--- config.mk ---
export PLATFORM = ihp-sg13g2
export DESIGN_NAME = tacky_fetch_decode_flat
export DESIGN_NICKNAME = d
export VERILOG_FILES = /design/src/rtl/tacky_fetch_decode_if.sv /design/src/rtl/tacky_fetch_decode.sv /design/src/flat_wrapper.sv
export SDC_FILE = /design/constraint.sdc
export NUM_CORES = 1
export LEC_CHECK = 0
export ABC_AREA = 1
export BUFFER_PORTS_ARGS = -buffer_cell sg13g2_buf_2
export CAP_MARGIN = 20
export CORE_MARGIN = 22
export CORE_UTILIZATION = 50
export CTS_CLUSTER_DIAMETER = 150
export DETAILED_ROUTE_END_ITERATION = 12
export GPL_TIMING_DRIVEN = 0
export PLACE_DENSITY = 0.78
export SLEW_MARGIN = 20
export SYNTH_ARGS = -nofsm -noshare
export SYNTH_HDL_FRONTEND = slang
export SYNTH_SLANG_ARGS = --single-unit
--- constraint.sdc ---
create_clock -name clk -period 1.8 [get_ports clk]
set_input_delay 0.36 -clock clk [delete_from_list [all_inputs] [get_ports clk]]
set_output_delay 0.36 -clock clk [all_outputs]
set_load 0.005 [all_outputs]
--- src/rtl/tacky_fetch_decode_if.sv ---
// Fetch/decode port bundle: the master side is the fetch/decode stage, and the slave side
// is the instruction memory plus the execute stage.
interface tacky_fetch_decode_if #(
    parameter int PC_W = 16
);
    logic            imem_req;
    logic [PC_W-1:0] imem_addr;
    logic [15:0]     imem_data;
    logic            redirect;
    logic [PC_W-1:0] redirect_pc;
    logic            halt;
    logic            dec_valid;
    logic            dec_ready;
    logic            dec_long;
    logic [4:0]      dec_op1;
    logic [2:0]      dec_r1;
    logic [4:0]      dec_op2;
    logic [2:0]      dec_r2;
    logic [15:0]     dec_imm16;
    logic [PC_W-1:0] dec_pc;

    modport master (
        output imem_req, imem_addr, dec_valid, dec_long, dec_op1, dec_r1, dec_op2, dec_r2,
               dec_imm16, dec_pc,
        input  imem_data, redirect, redirect_pc, halt, dec_ready
    );
    modport slave (
        input  imem_req, imem_addr, dec_valid, dec_long, dec_op1, dec_r1, dec_op2, dec_r2,
               dec_imm16, dec_pc,
        output imem_data, redirect, redirect_pc, halt, dec_ready
    );
endinterface

--- src/rtl/tacky_fetch_decode.sv ---
// Tacky fetch + decode: a small instruction buffer with pre absorption, redirect and halt.
// Defining FETCH_BYPASS_EN lets a response reach decode in its arrival cycle when the buffer is empty.
module tacky_fetch_decode #(
    parameter int IBUF_DEPTH = 2,
    parameter int PC_W       = 16
) (
    input  logic                 clk,
    input  logic                 reset,
    tacky_fetch_decode_if.master bus
);
    localparam int AW = $clog2(IBUF_DEPTH);
    localparam int CW = AW + 1;
    localparam logic [4:0] OP_PRE  = 5'b10001;
    localparam logic [4:0] OP_LONG = 5'b10010;

    logic [15:0]     buf_word [IBUF_DEPTH];
    logic [PC_W-1:0] buf_pc   [IBUF_DEPTH];
    logic [AW-1:0]   head, tail;
    logic [CW-1:0]   count, occ;
    logic [PC_W-1:0] fetch_pc, inflight_pc, head_pc;
    logic            inflight, inflight_epoch, epoch, halted;
    logic [7:0]      pre_reg;
    logic [15:0]     head_word;
    logic            resp_live, redirect_eff, byp, head_present, is_pre, pre_pop;
    logic            valid, long_fmt, hs, push, pop_buf;

    // A response is worth keeping only if its epoch still matches and fetch is not halted.
    assign resp_live    = inflight && (inflight_epoch == epoch) && !halted;
    assign redirect_eff = bus.redirect && !bus.halt && !halted;
`ifdef FETCH_BYPASS_EN
    assign byp = (count == '0) && resp_live;
`else
    assign byp = 1'b0;
`endif
    assign head_present = (count != '0) || byp;
    assign head_word    = byp ? bus.imem_data : buf_word[head];
    assign head_pc      = byp ? inflight_pc   : buf_pc[head];
    assign is_pre       = head_present && (head_word[15:11] == OP_PRE);
    assign valid        = head_present && !is_pre && !halted;
    assign long_fmt     = valid && (head_word[15:11] >= OP_LONG);
    // A pre at the head during a redirect is on the wrong path, so it must not commit.
    assign pre_pop      = is_pre && !halted && !redirect_eff;
    assign hs           = valid && bus.dec_ready;
    assign pop_buf      = (hs || pre_pop) && !byp;
    assign push         = resp_live && !bus.halt && !redirect_eff && !(byp && (hs || pre_pop));
    assign occ          = count + CW'(inflight);

    assign bus.imem_req  = !reset && !halted && !bus.redirect && (occ < CW'(IBUF_DEPTH));
    assign bus.imem_addr = fetch_pc;
    assign bus.dec_valid = valid;
    assign bus.dec_long  = long_fmt;
    assign bus.dec_op1   = valid ? head_word[15:11] : 5'd0;
    assign bus.dec_r1    = valid ? head_word[10:8]  : 3'd0;
    assign bus.dec_op2   = !valid ? 5'd0 : (long_fmt ? 5'b11111 : head_word[7:3]);
    assign bus.dec_r2    = valid ? head_word[2:0]   : 3'd0;
    assign bus.dec_imm16 = long_fmt ? {pre_reg, head_word[7:0]} : 16'd0;
    assign bus.dec_pc    = valid ? head_pc : '0;

    always_ff @(posedge clk or posedge reset) begin
        if (reset) begin
            fetch_pc       <= '0;
            inflight_pc    <= '0;
            inflight       <= 1'b0;
            inflight_epoch <= 1'b0;
            epoch          <= 1'b0;
            halted         <= 1'b0;
            pre_reg        <= '0;
            head           <= '0;
            tail           <= '0;
            count          <= '0;
        end else begin
            inflight       <= bus.imem_req;
            inflight_pc    <= fetch_pc;
            inflight_epoch <= epoch;
            if (bus.halt) halted <= 1'b1;
            if (redirect_eff) begin
                epoch    <= ~epoch;
                fetch_pc <= bus.redirect_pc;
                head     <= '0;
                tail     <= '0;
                count    <= '0;
            end else begin
                if (bus.imem_req) fetch_pc <= fetch_pc + 1'b1;
                if (pre_pop) pre_reg <= head_word[7:0];
                if (push) tail <= tail + 1'b1;
                if (pop_buf) head <= head + 1'b1;
                count <= count + CW'(push) - CW'(pop_buf);
            end
        end
    end

    // Storage needs no reset: the outputs are masked by dec_valid.
    always_ff @(posedge clk) begin
        if (push) begin
            buf_word[tail] <= bus.imem_data;
            buf_pc[tail]   <= inflight_pc;
        end
    end
endmodule

--- src/flat_wrapper.sv ---
// flat-port wrapper written by rule: the top's interface ports become plain ports
module tacky_fetch_decode_flat 
#(
    parameter int IBUF_DEPTH = 2,
    parameter int PC_W       = 16
)
  (clk, reset, bus_imem_req, bus_imem_addr, bus_dec_valid, bus_dec_long, bus_dec_op1, bus_dec_r1, bus_dec_op2, bus_dec_r2, bus_dec_imm16, bus_dec_pc, bus_imem_data, bus_redirect, bus_redirect_pc, bus_halt, bus_dec_ready);
  tacky_fetch_decode_if #(.PC_W(PC_W)) bus_i ();
  input  logic clk;
  input  logic reset;
  output wire logic [$bits(bus_i.imem_req)-1:0] bus_imem_req;
  output wire logic [$bits(bus_i.imem_addr)-1:0] bus_imem_addr;
  output wire logic [$bits(bus_i.dec_valid)-1:0] bus_dec_valid;
  output wire logic [$bits(bus_i.dec_long)-1:0] bus_dec_long;
  output wire logic [$bits(bus_i.dec_op1)-1:0] bus_dec_op1;
  output wire logic [$bits(bus_i.dec_r1)-1:0] bus_dec_r1;
  output wire logic [$bits(bus_i.dec_op2)-1:0] bus_dec_op2;
  output wire logic [$bits(bus_i.dec_r2)-1:0] bus_dec_r2;
  output wire logic [$bits(bus_i.dec_imm16)-1:0] bus_dec_imm16;
  output wire logic [$bits(bus_i.dec_pc)-1:0] bus_dec_pc;
  input wire logic [$bits(bus_i.imem_data)-1:0] bus_imem_data;
  input wire logic [$bits(bus_i.redirect)-1:0] bus_redirect;
  input wire logic [$bits(bus_i.redirect_pc)-1:0] bus_redirect_pc;
  input wire logic [$bits(bus_i.halt)-1:0] bus_halt;
  input wire logic [$bits(bus_i.dec_ready)-1:0] bus_dec_ready;
  assign bus_imem_req = bus_i.imem_req;
  assign bus_imem_addr = bus_i.imem_addr;
  assign bus_dec_valid = bus_i.dec_valid;
  assign bus_dec_long = bus_i.dec_long;
  assign bus_dec_op1 = bus_i.dec_op1;
  assign bus_dec_r1 = bus_i.dec_r1;
  assign bus_dec_op2 = bus_i.dec_op2;
  assign bus_dec_r2 = bus_i.dec_r2;
  assign bus_dec_imm16 = bus_i.dec_imm16;
  assign bus_dec_pc = bus_i.dec_pc;
  assign bus_i.imem_data = bus_imem_data;
  assign bus_i.redirect = bus_redirect;
  assign bus_i.redirect_pc = bus_redirect_pc;
  assign bus_i.halt = bus_halt;
  assign bus_i.dec_ready = bus_dec_ready;
  tacky_fetch_decode #(.IBUF_DEPTH(IBUF_DEPTH), .PC_W(PC_W)) u_core (.clk(clk), .reset(reset), .bus(bus_i));
endmodule
==> impl_metrics.csv, run 1 <==
group,metric,value,unit
power,internal_power,4250,uW
layout,final_common_cell,"sg13g2_nand2_1",
critical_path,setup.worst_path.end_class,"output pin",
power,power_frac_comb,7.1,%
critical_path,timing.critical_path.slowest_stage_cell,"sg13g2_dfrbpq_2",
critical_path,slowest_delay,190,ps
die,die_height,180,um
cts,clock_tree.root_cell,"sg13g2_buf_4",
run_status,violations,"max-fanout violations, negative setup slack",
die,floorplan.core_area,0.0180,mm2
layout,area_delta_synth_final,31.3,%
critical_path,critPathBufInv,7,
synth,netlist.area_leader.share,59.1,%
synth,synth_seq_area_share,59.1,%
power,share_seq_of_total_power,68.7,%
sta,grt_setup_unrepaired,"yes",
placed_design,placement.cell_area,0.0110,mm2
route,wl_metal3,8820,um
power,net-switching-power,814,uW
route,drc_errors,0,
critical_path,worstSetupStartpoint,"u_core.head",
route,route.detailed.vias_per_inst,5.56,
cts,clkLatencyLatePin,340,ps
power,cellLeakagePower,0.442,uW
global_route,grt_start_max_net_pins,17,
sta,finalHoldViolations,0,
job,max_cap_viol_count,0,
synth,synth.avg_cell_area,15.9,um2
synth,netlist_area,0.00929,mm2
power,ir_worst_vdd,7.67,mV
die,die_x,180,um
route,routed-via-count,4623,
sta,setup_violation_total_in_the_final_timing_report,49,
sta,min_period,1960,ps
layout,layout_common_cells,"129 x sg13g2_nand2_1, 111 x sg13g2_dfrbpq_1, 108 x sg13g2_buf_2, 99 x sg13g2_o21ai_1, 69 x sg13g2_buf_1",
layout,layout_top_registers,"u_core.buf_pc: 32 flops, u_core.buf_word: 32 flops",
critical_path,timing.critical_path.arrival,1600,ps
min_path,timing.hold.worst.start,"bus_redirect_pc[1]",
route,detailedRoute.firstIterationViolations,240,
route,maxUsedRoutingLayer,"Metal4",
layout,design_area,0.0122,mm2
power,power_per_cell_area,416,mW/mm2
route,ant_nets,0,
die,initial_core_util,51.7,%
synth,ys_ff_latch,112,
placed_design,routabilityCongestion,0.565,
die,nWellTaps,0,
sta,post-route-worst-setup-slack,-156,ps
route,route.layer.metal2.wl,10800,um
cts,postCtsHoldBufs,0,
die,num_rows,35,
placed_design,port_buffers,103,
global_route,overflow_left_after_global_routing,0,
placed_design,dpl.cell_count,788,
placed_design,hpwlAfterDp,15900,um
critical_path,critical_path_class,"register to output pin",
cts,h-tree-depth,4,
sta,fmaxAchievable,0.511,GHz
cts,clock_sink_count,112,
global_route,grt.total_usage,8.31,%
route,route.final.wire_length,20400,um
layout,finish.cell_count_without_fillers,831,
synth,synth.lib_cells_used.distinct,29,
global_route,number_of_antenna_violations_at_the_first_check_in_global_routing,0,
critical_path,timing.rr.start,"u_core.head",
layout,drive_gt1_share,22.6,%
critical_path,worstSetupPathDepth,12,
critical_path,critical_path_required,1440,ps
sta,tightest_slew,254,ps
layout,layout.nets,870,
sta,worst_clock_skew,3.89,ps
critical_path,cp_top_family,"buffers and inverters",
critical_path,reg2reg_setup_slack,40,ps
layout,sequential_cell_area,0.00549,mm2
critical_path,crit-reg2reg-capture,"u_core.count[1]",
global_route,grt_pass1_vias,4726,
critical_path,worst_setup_path_endpoint,"bus_dec_op2[3]",
synth,netlist_instances,583,
cts,clk_pin_slew_worst_paths,40,ps
sta,drv_fanout,1,
cts,tritoncts,"done",
power,power_frac_clock,24.2,%
sta,relSlewSlack,89.9,%
cts,cts_made_buffers,17,
route,wire_per_inst,24.6,um
critical_path,critical-path-top-cell-by-count,"sg13g2_buf_16",
min_path,hold_class,"input pin to register",
layout,antenna_cells_inserted,0,
power,swShare,16.1,%
sta,ratio_of_final_minimum_period_to_clock_period,109,%
route,drtPass1Iterations,5,
run_status,run_status,"finished with violations",
synth,synth.area.top_cells,"sg13g2_dfrbpq_1 59%, sg13g2_nand2_1 10%, sg13g2_o21ai_1 9.7%",
die,count_of_boundary_i_o_pins,104,
critical_path,crit_fanout,8,
cts,cts_max_path_buffers,2,
synth,netlist.top_cell.by_area,"sg13g2_dfrbpq_1",
synth,ys_warn_count,1,
critical_path,critical_path.startpoint_type,"register",
global_route,grt_first_pass_wirelength,31200,um
die,total_die_area,0.0325,mm2
layout,multi_input_comb_area,0.00323,mm2
layout,fillers,854,
critical_path,reg2regPathDepth,14,
route,routed-wl-metal4,803,um
critical_path,cp_cell_sequence,"buf_8 -> buf_16 -> o21ai_1 -> and3_1 -> inv_2 -> nor2b_2 -> or2_1 -> buf_8 -> buf_16 -> buf_16 -> o21ai_1 -> buf_2",
sta,timing_max_transition_violations_final,0,
[worst min-delay path, cell delays in order]
cell	delay, ps
sg13g2_buf_2	60
sg13g2_nand2_1	30
sg13g2_a22oi_1	50
[what timing repair did]
item,4_1_cts,5_1_grt
pin swaps,8,8
gates resized for setup,64,20
setup buffers,25,7
endpoints found under the setup margin,51,57
gates cloned,0,0
[cells by family after synthesis]
kind of cell              after synthesis  share of synthesized area, %
and+or+nand+nor                       212                          18.0
buffers and inverters                 103                          7.19
AOI/OAI and AO/OA                     151                          15.0
xor gates and xnor gates                3                         0.469
other                                   1                        0.0781
muxes                                   1                         0.195
DFF                                   112                          59.1
[layer usage]
metal   global-route usage [%]  up-vias
Metal5                       0        -
Metal4                  0.0822        0
Metal3                    12.9      134
Metal2                    21.2     2085
Metal1                       -     2404
[per-stage QoR]
step | power [uW] | setup TNS [ps] | util [%] | hold slack, ps | worst slack [ps]
floorplan | 3680 | 0 | - | 210 | 223
global placement | 3790 | -1470 | 59.4 | 211 | -168
detailed placement | 3820 | -10020 | 61.0 | 212 | -293
CTS | 5080 | -5070 | 66.5 | 183 | -136
global route | 5220 | -12000 | 67.8 | 169 | -296
finish | 5070 | -5300 | 67.8 | 195 | -156
[power by group through the flow]
stage / logic (uW) / clock network [uW] / registers [uW]
after floorplan: 176 / 0 / 3510
after detailed placement: 304 / 0 / 3520
after CTS: 349 / 1250 / 3480
final: 360 / 1230 / 3480
after global placement: 278 / 0 / 3520
after global routing: 399 / 1340 / 3480
[final cells by class]
class | count | area share, %
sequential | 112 | 45.0
multi-input combinational | 367 | 26.5
timing repair buffer | 168 | 14.5
tie | 64 | 3.81
buffer | 34 | 3.75
inverter | 69 | 3.26
clock buffer | 17 | 3.21
[worst min path at each step]
stage	end	slack (ps)	cells after the start
after detailed placement	u_core.inflight_pc[12]	210	0
after global placement	u_core.inflight_pc[3]	210	0
after CTS	u_core.bus.imem_addr[1]	180	3
final	u_core.bus.imem_addr[1]	190	3
after floorplan	u_core.inflight_pc[12]	210	0
after global routing	u_core.bus.imem_addr[1]	170	3
[Yosys cell counts]
| library cell | n |
|---|---|
| sg13g2_or2_1 | 1 |
| sg13g2_o21ai_1 | 99 |
| sg13g2_buf_1 | 28 |
| sg13g2_nor2_1 | 29 |
| sg13g2_xnor2_1 | 2 |
| sg13g2_nand2_1 | 131 |
| sg13g2_a21oi_1 | 42 |
| sg13g2_nor2b_2 | 1 |
| sg13g2_a221oi_1 | 1 |
| sg13g2_nand2_2 | 4 |
| sg13g2_nor2b_1 | 8 |
| sg13g2_xor2_1 | 1 |
| sg13g2_buf_2 | 2 |
| sg13g2_mux2_1 | 1 |
| sg13g2_nor3_2 | 3 |
| sg13g2_tiehi | 1 |
| sg13g2_nor3_1 | 4 |
| sg13g2_buf_8 | 1 |
| sg13g2_and3_1 | 1 |
| sg13g2_nand3_1 | 12 |
| sg13g2_inv_2 | 2 |
| sg13g2_a22oi_1 | 9 |
| sg13g2_nand4_1 | 2 |
| sg13g2_and2_1 | 1 |
| sg13g2_nor2_2 | 1 |
| sg13g2_nand2b_1 | 14 |
| sg13g2_dfrbpq_1 | 112 |
| sg13g2_buf_4 | 3 |
| sg13g2_inv_1 | 67 |
Power figures use the tool's default switching activity.
==> run 2: changes to the inputs <==
- CTS_BUF_LIST: default -> sg13g2_buf_8 sg13g2_buf_16
==> impl_metrics.csv, run 2 (synthesis gave the netlist of run 1 again) <==
group,metric,value,unit
sta,relSlewSlack,89.6,%
sta,fmaxAchievable,0.510,GHz
placed_design,port_buffers,103,
sta,finalHoldViolations,0,
placed_design,dpl.cell_count,788,
run_status,violations,"max-fanout violations, negative setup slack",
die,count_of_boundary_i_o_pins,104,
cts,cts_max_path_buffers,2,
run_status,run_status,"finished with violations",
layout,drive_gt1_share,22.1,%
critical_path,timing.critical_path.arrival,1600,ps
die,die_x,180,um
global_route,grt_first_pass_wirelength,31800,um
critical_path,critical_path.startpoint_type,"register",
cts,h-tree-depth,4,
cts,tritoncts,"done",
placed_design,routabilityCongestion,0.565,
critical_path,cp_cell_sequence,"buf_8 -> buf_16 -> o21ai_1 -> o21ai_1 -> nor2_1 -> nor2b_2 -> or2_1 -> buf_8 -> buf_16 -> buf_16 -> o21ai_1 -> buf_2",
critical_path,setup.worst_path.end_class,"output pin",
route,route.detailed.vias_per_inst,5.70,
route,ant_nets,0,
global_route,grt.total_usage,8.52,%
power,cellLeakagePower,0.433,uW
cts,clk_pin_slew_worst_paths,30,ps
sta,min_period,1960,ps
layout,finish.cell_count_without_fillers,836,
global_route,number_of_antenna_violations_at_the_first_check_in_global_routing,0,
sta,hold_slack,218,ps
sta,tightest_slew,261,ps
power,share_seq_of_total_power,59.6,%
layout,sequential_cell_area,0.00549,mm2
route,detailedRoute.firstIterationViolations,345,
sta,timing_max_transition_violations_final,0,
sta,ratio_of_final_minimum_period_to_clock_period,109,%
power,swShare,16.0,%
cts,cts_made_buffers,17,
min_path,hold_class,"register to register",
die,initial_core_util,51.7,%
layout,finalCoreUtilization,69.9,%
layout,area_delta_synth_final,35.3,%
cts,clock_tree.root_cell,"sg13g2_buf_8",
job,max_cap_viol_count,0,
placed_design,hpwlAfterDp,15900,um
layout,multi_input_comb_area,0.00323,mm2
placed_design,placement.cell_area,0.0110,mm2
cts,postCtsHoldBufs,0,
layout,design_area,0.0126,mm2
sta,worst_clock_skew,2.01,ps
sta,setup_violation_total_in_the_final_timing_report,49,
die,num_rows,35,
layout,layout.nets,875,
die,die_height,180,um
power,power_frac_comb,6.3,%
power,internal_power,4920,uW
die,total_die_area,0.0325,mm2
global_route,grt_start_max_net_pins,17,
global_route,grt_pass1_vias,4788,
global_route,overflow_left_after_global_routing,0,
critical_path,critical_path_required,1440,ps
power,ir_worst_vdd,13.1,mV
route,drtPass1Iterations,5,
power,net-switching-power,935,uW
die,nWellTaps,0,
critical_path,slowest_delay,190,ps
layout,antenna_cells_inserted,0,
route,route.final.wire_length,21300,um
cts,clkLatencyLatePin,300,ps
critical_path,crit_fanout,8,
critical_path,timing.critical_path.slowest_stage_cell,"sg13g2_dfrbpq_2",
layout,layout_top_registers,"u_core.buf_pc: 32 flops, u_core.buf_word: 32 flops",
route,wire_per_inst,25.5,um
route,drc_errors,0,
critical_path,critical_path_class,"register to output pin",
power,power_frac_clock,34.2,%
cts,clock_sink_count,112,
sta,grt_setup_unrepaired,"yes",
sta,post-route-worst-setup-slack,-160,ps
die,floorplan.core_area,0.0180,mm2
route,routed-via-count,4763,
placed_design,placement.setup.worst_slack,-293,ps
layout,layout_common_cells,"129 x sg13g2_nand2_1, 111 x sg13g2_dfrbpq_1, 106 x sg13g2_buf_2, 99 x sg13g2_o21ai_1, 77 x sg13g2_buf_1",
sta,drv_fanout,1,
layout,final_common_cell,"sg13g2_nand2_1",
power,power_per_cell_area,466,mW/mm2
layout,fillers,803,
==> run 2: stage by stage <==
step	setup TNS (ps)	power, uW
2_1_floorplan	0	3680
3_3_place_gp	-1470	3790
3_5_place_dp	-10020	3820
4_1_cts	-3010	5860
5_1_grt	-11280	6000
6_report	-4470	5860
==> run 2: critical path: cells and delay by family, from the launching register on <==
family | cells | cell delay, ps
buffers and inverters | 6 | 500
flip-flops | 1 | 190
AND/OR/NAND/NOR | 3 | 340
AO/OA/AOI/OAI | 3 | 270
==> run 2: layout make-up <==
type                       instances  share of cell area (%)
buffer                            34                    3.64
clock buffer                      17                    5.96
inverter                          69                    3.16
multi-input combinational        367                    25.7
sequential                       112                    43.7
tie                               64                    3.70
timing repair buffer             173                    14.2
==> run 2: routing by layer <==
| metal | routed length (um) | vias to the layer above | track usage [%] |
|---|---|---|---|
| Metal3 | 9100 | 183 | 13.1 |
| Metal1 | - | 2412 | - |
| Metal2 | 11000 | 2162 | 21.7 |
| Metal5 | 26 | - | 0 |
| Metal4 | 1230 | 6 | 0.342 |
==> run 2: power by group through the flow <==
stage | Combinational [uW] | Sequential (uW) | Clock, uW
after detailed placement | 304 | 3520 | 0
after global routing | 405 | 3490 | 2110
after global placement | 278 | 3520 | 0
final | 367 | 3490 | 2000
after floorplan | 176 | 3510 | 0
after CTS | 349 | 3490 | 2020
==> run 2: timing repair <==
action | in CTS | in global routing
pin swaps | 8 | 8
setup buffers | 25 | 12
endpoints found under the setup margin | 51 | 58
resized for setup | 62 | 20
==> run 2: final timing paths <==
kind,slack (ps),endpoint,cells after the start,from
hold reg to reg,220,u_core.inflight_pc[12],0,u_core.bus.imem_addr[12]
max in group asynchronous,980,u_core.bus.imem_addr[6],4,reset
setup / recovery,-160,bus_dec_op2[2],12,u_core.head
min in group asynchronous,350,u_core.pre_reg[5],2,reset
setup reg to reg,90,u_core.count[1],14,u_core.head
hold / removal,220,u_core.inflight_pc[12],0,u_core.bus.imem_addr[12]
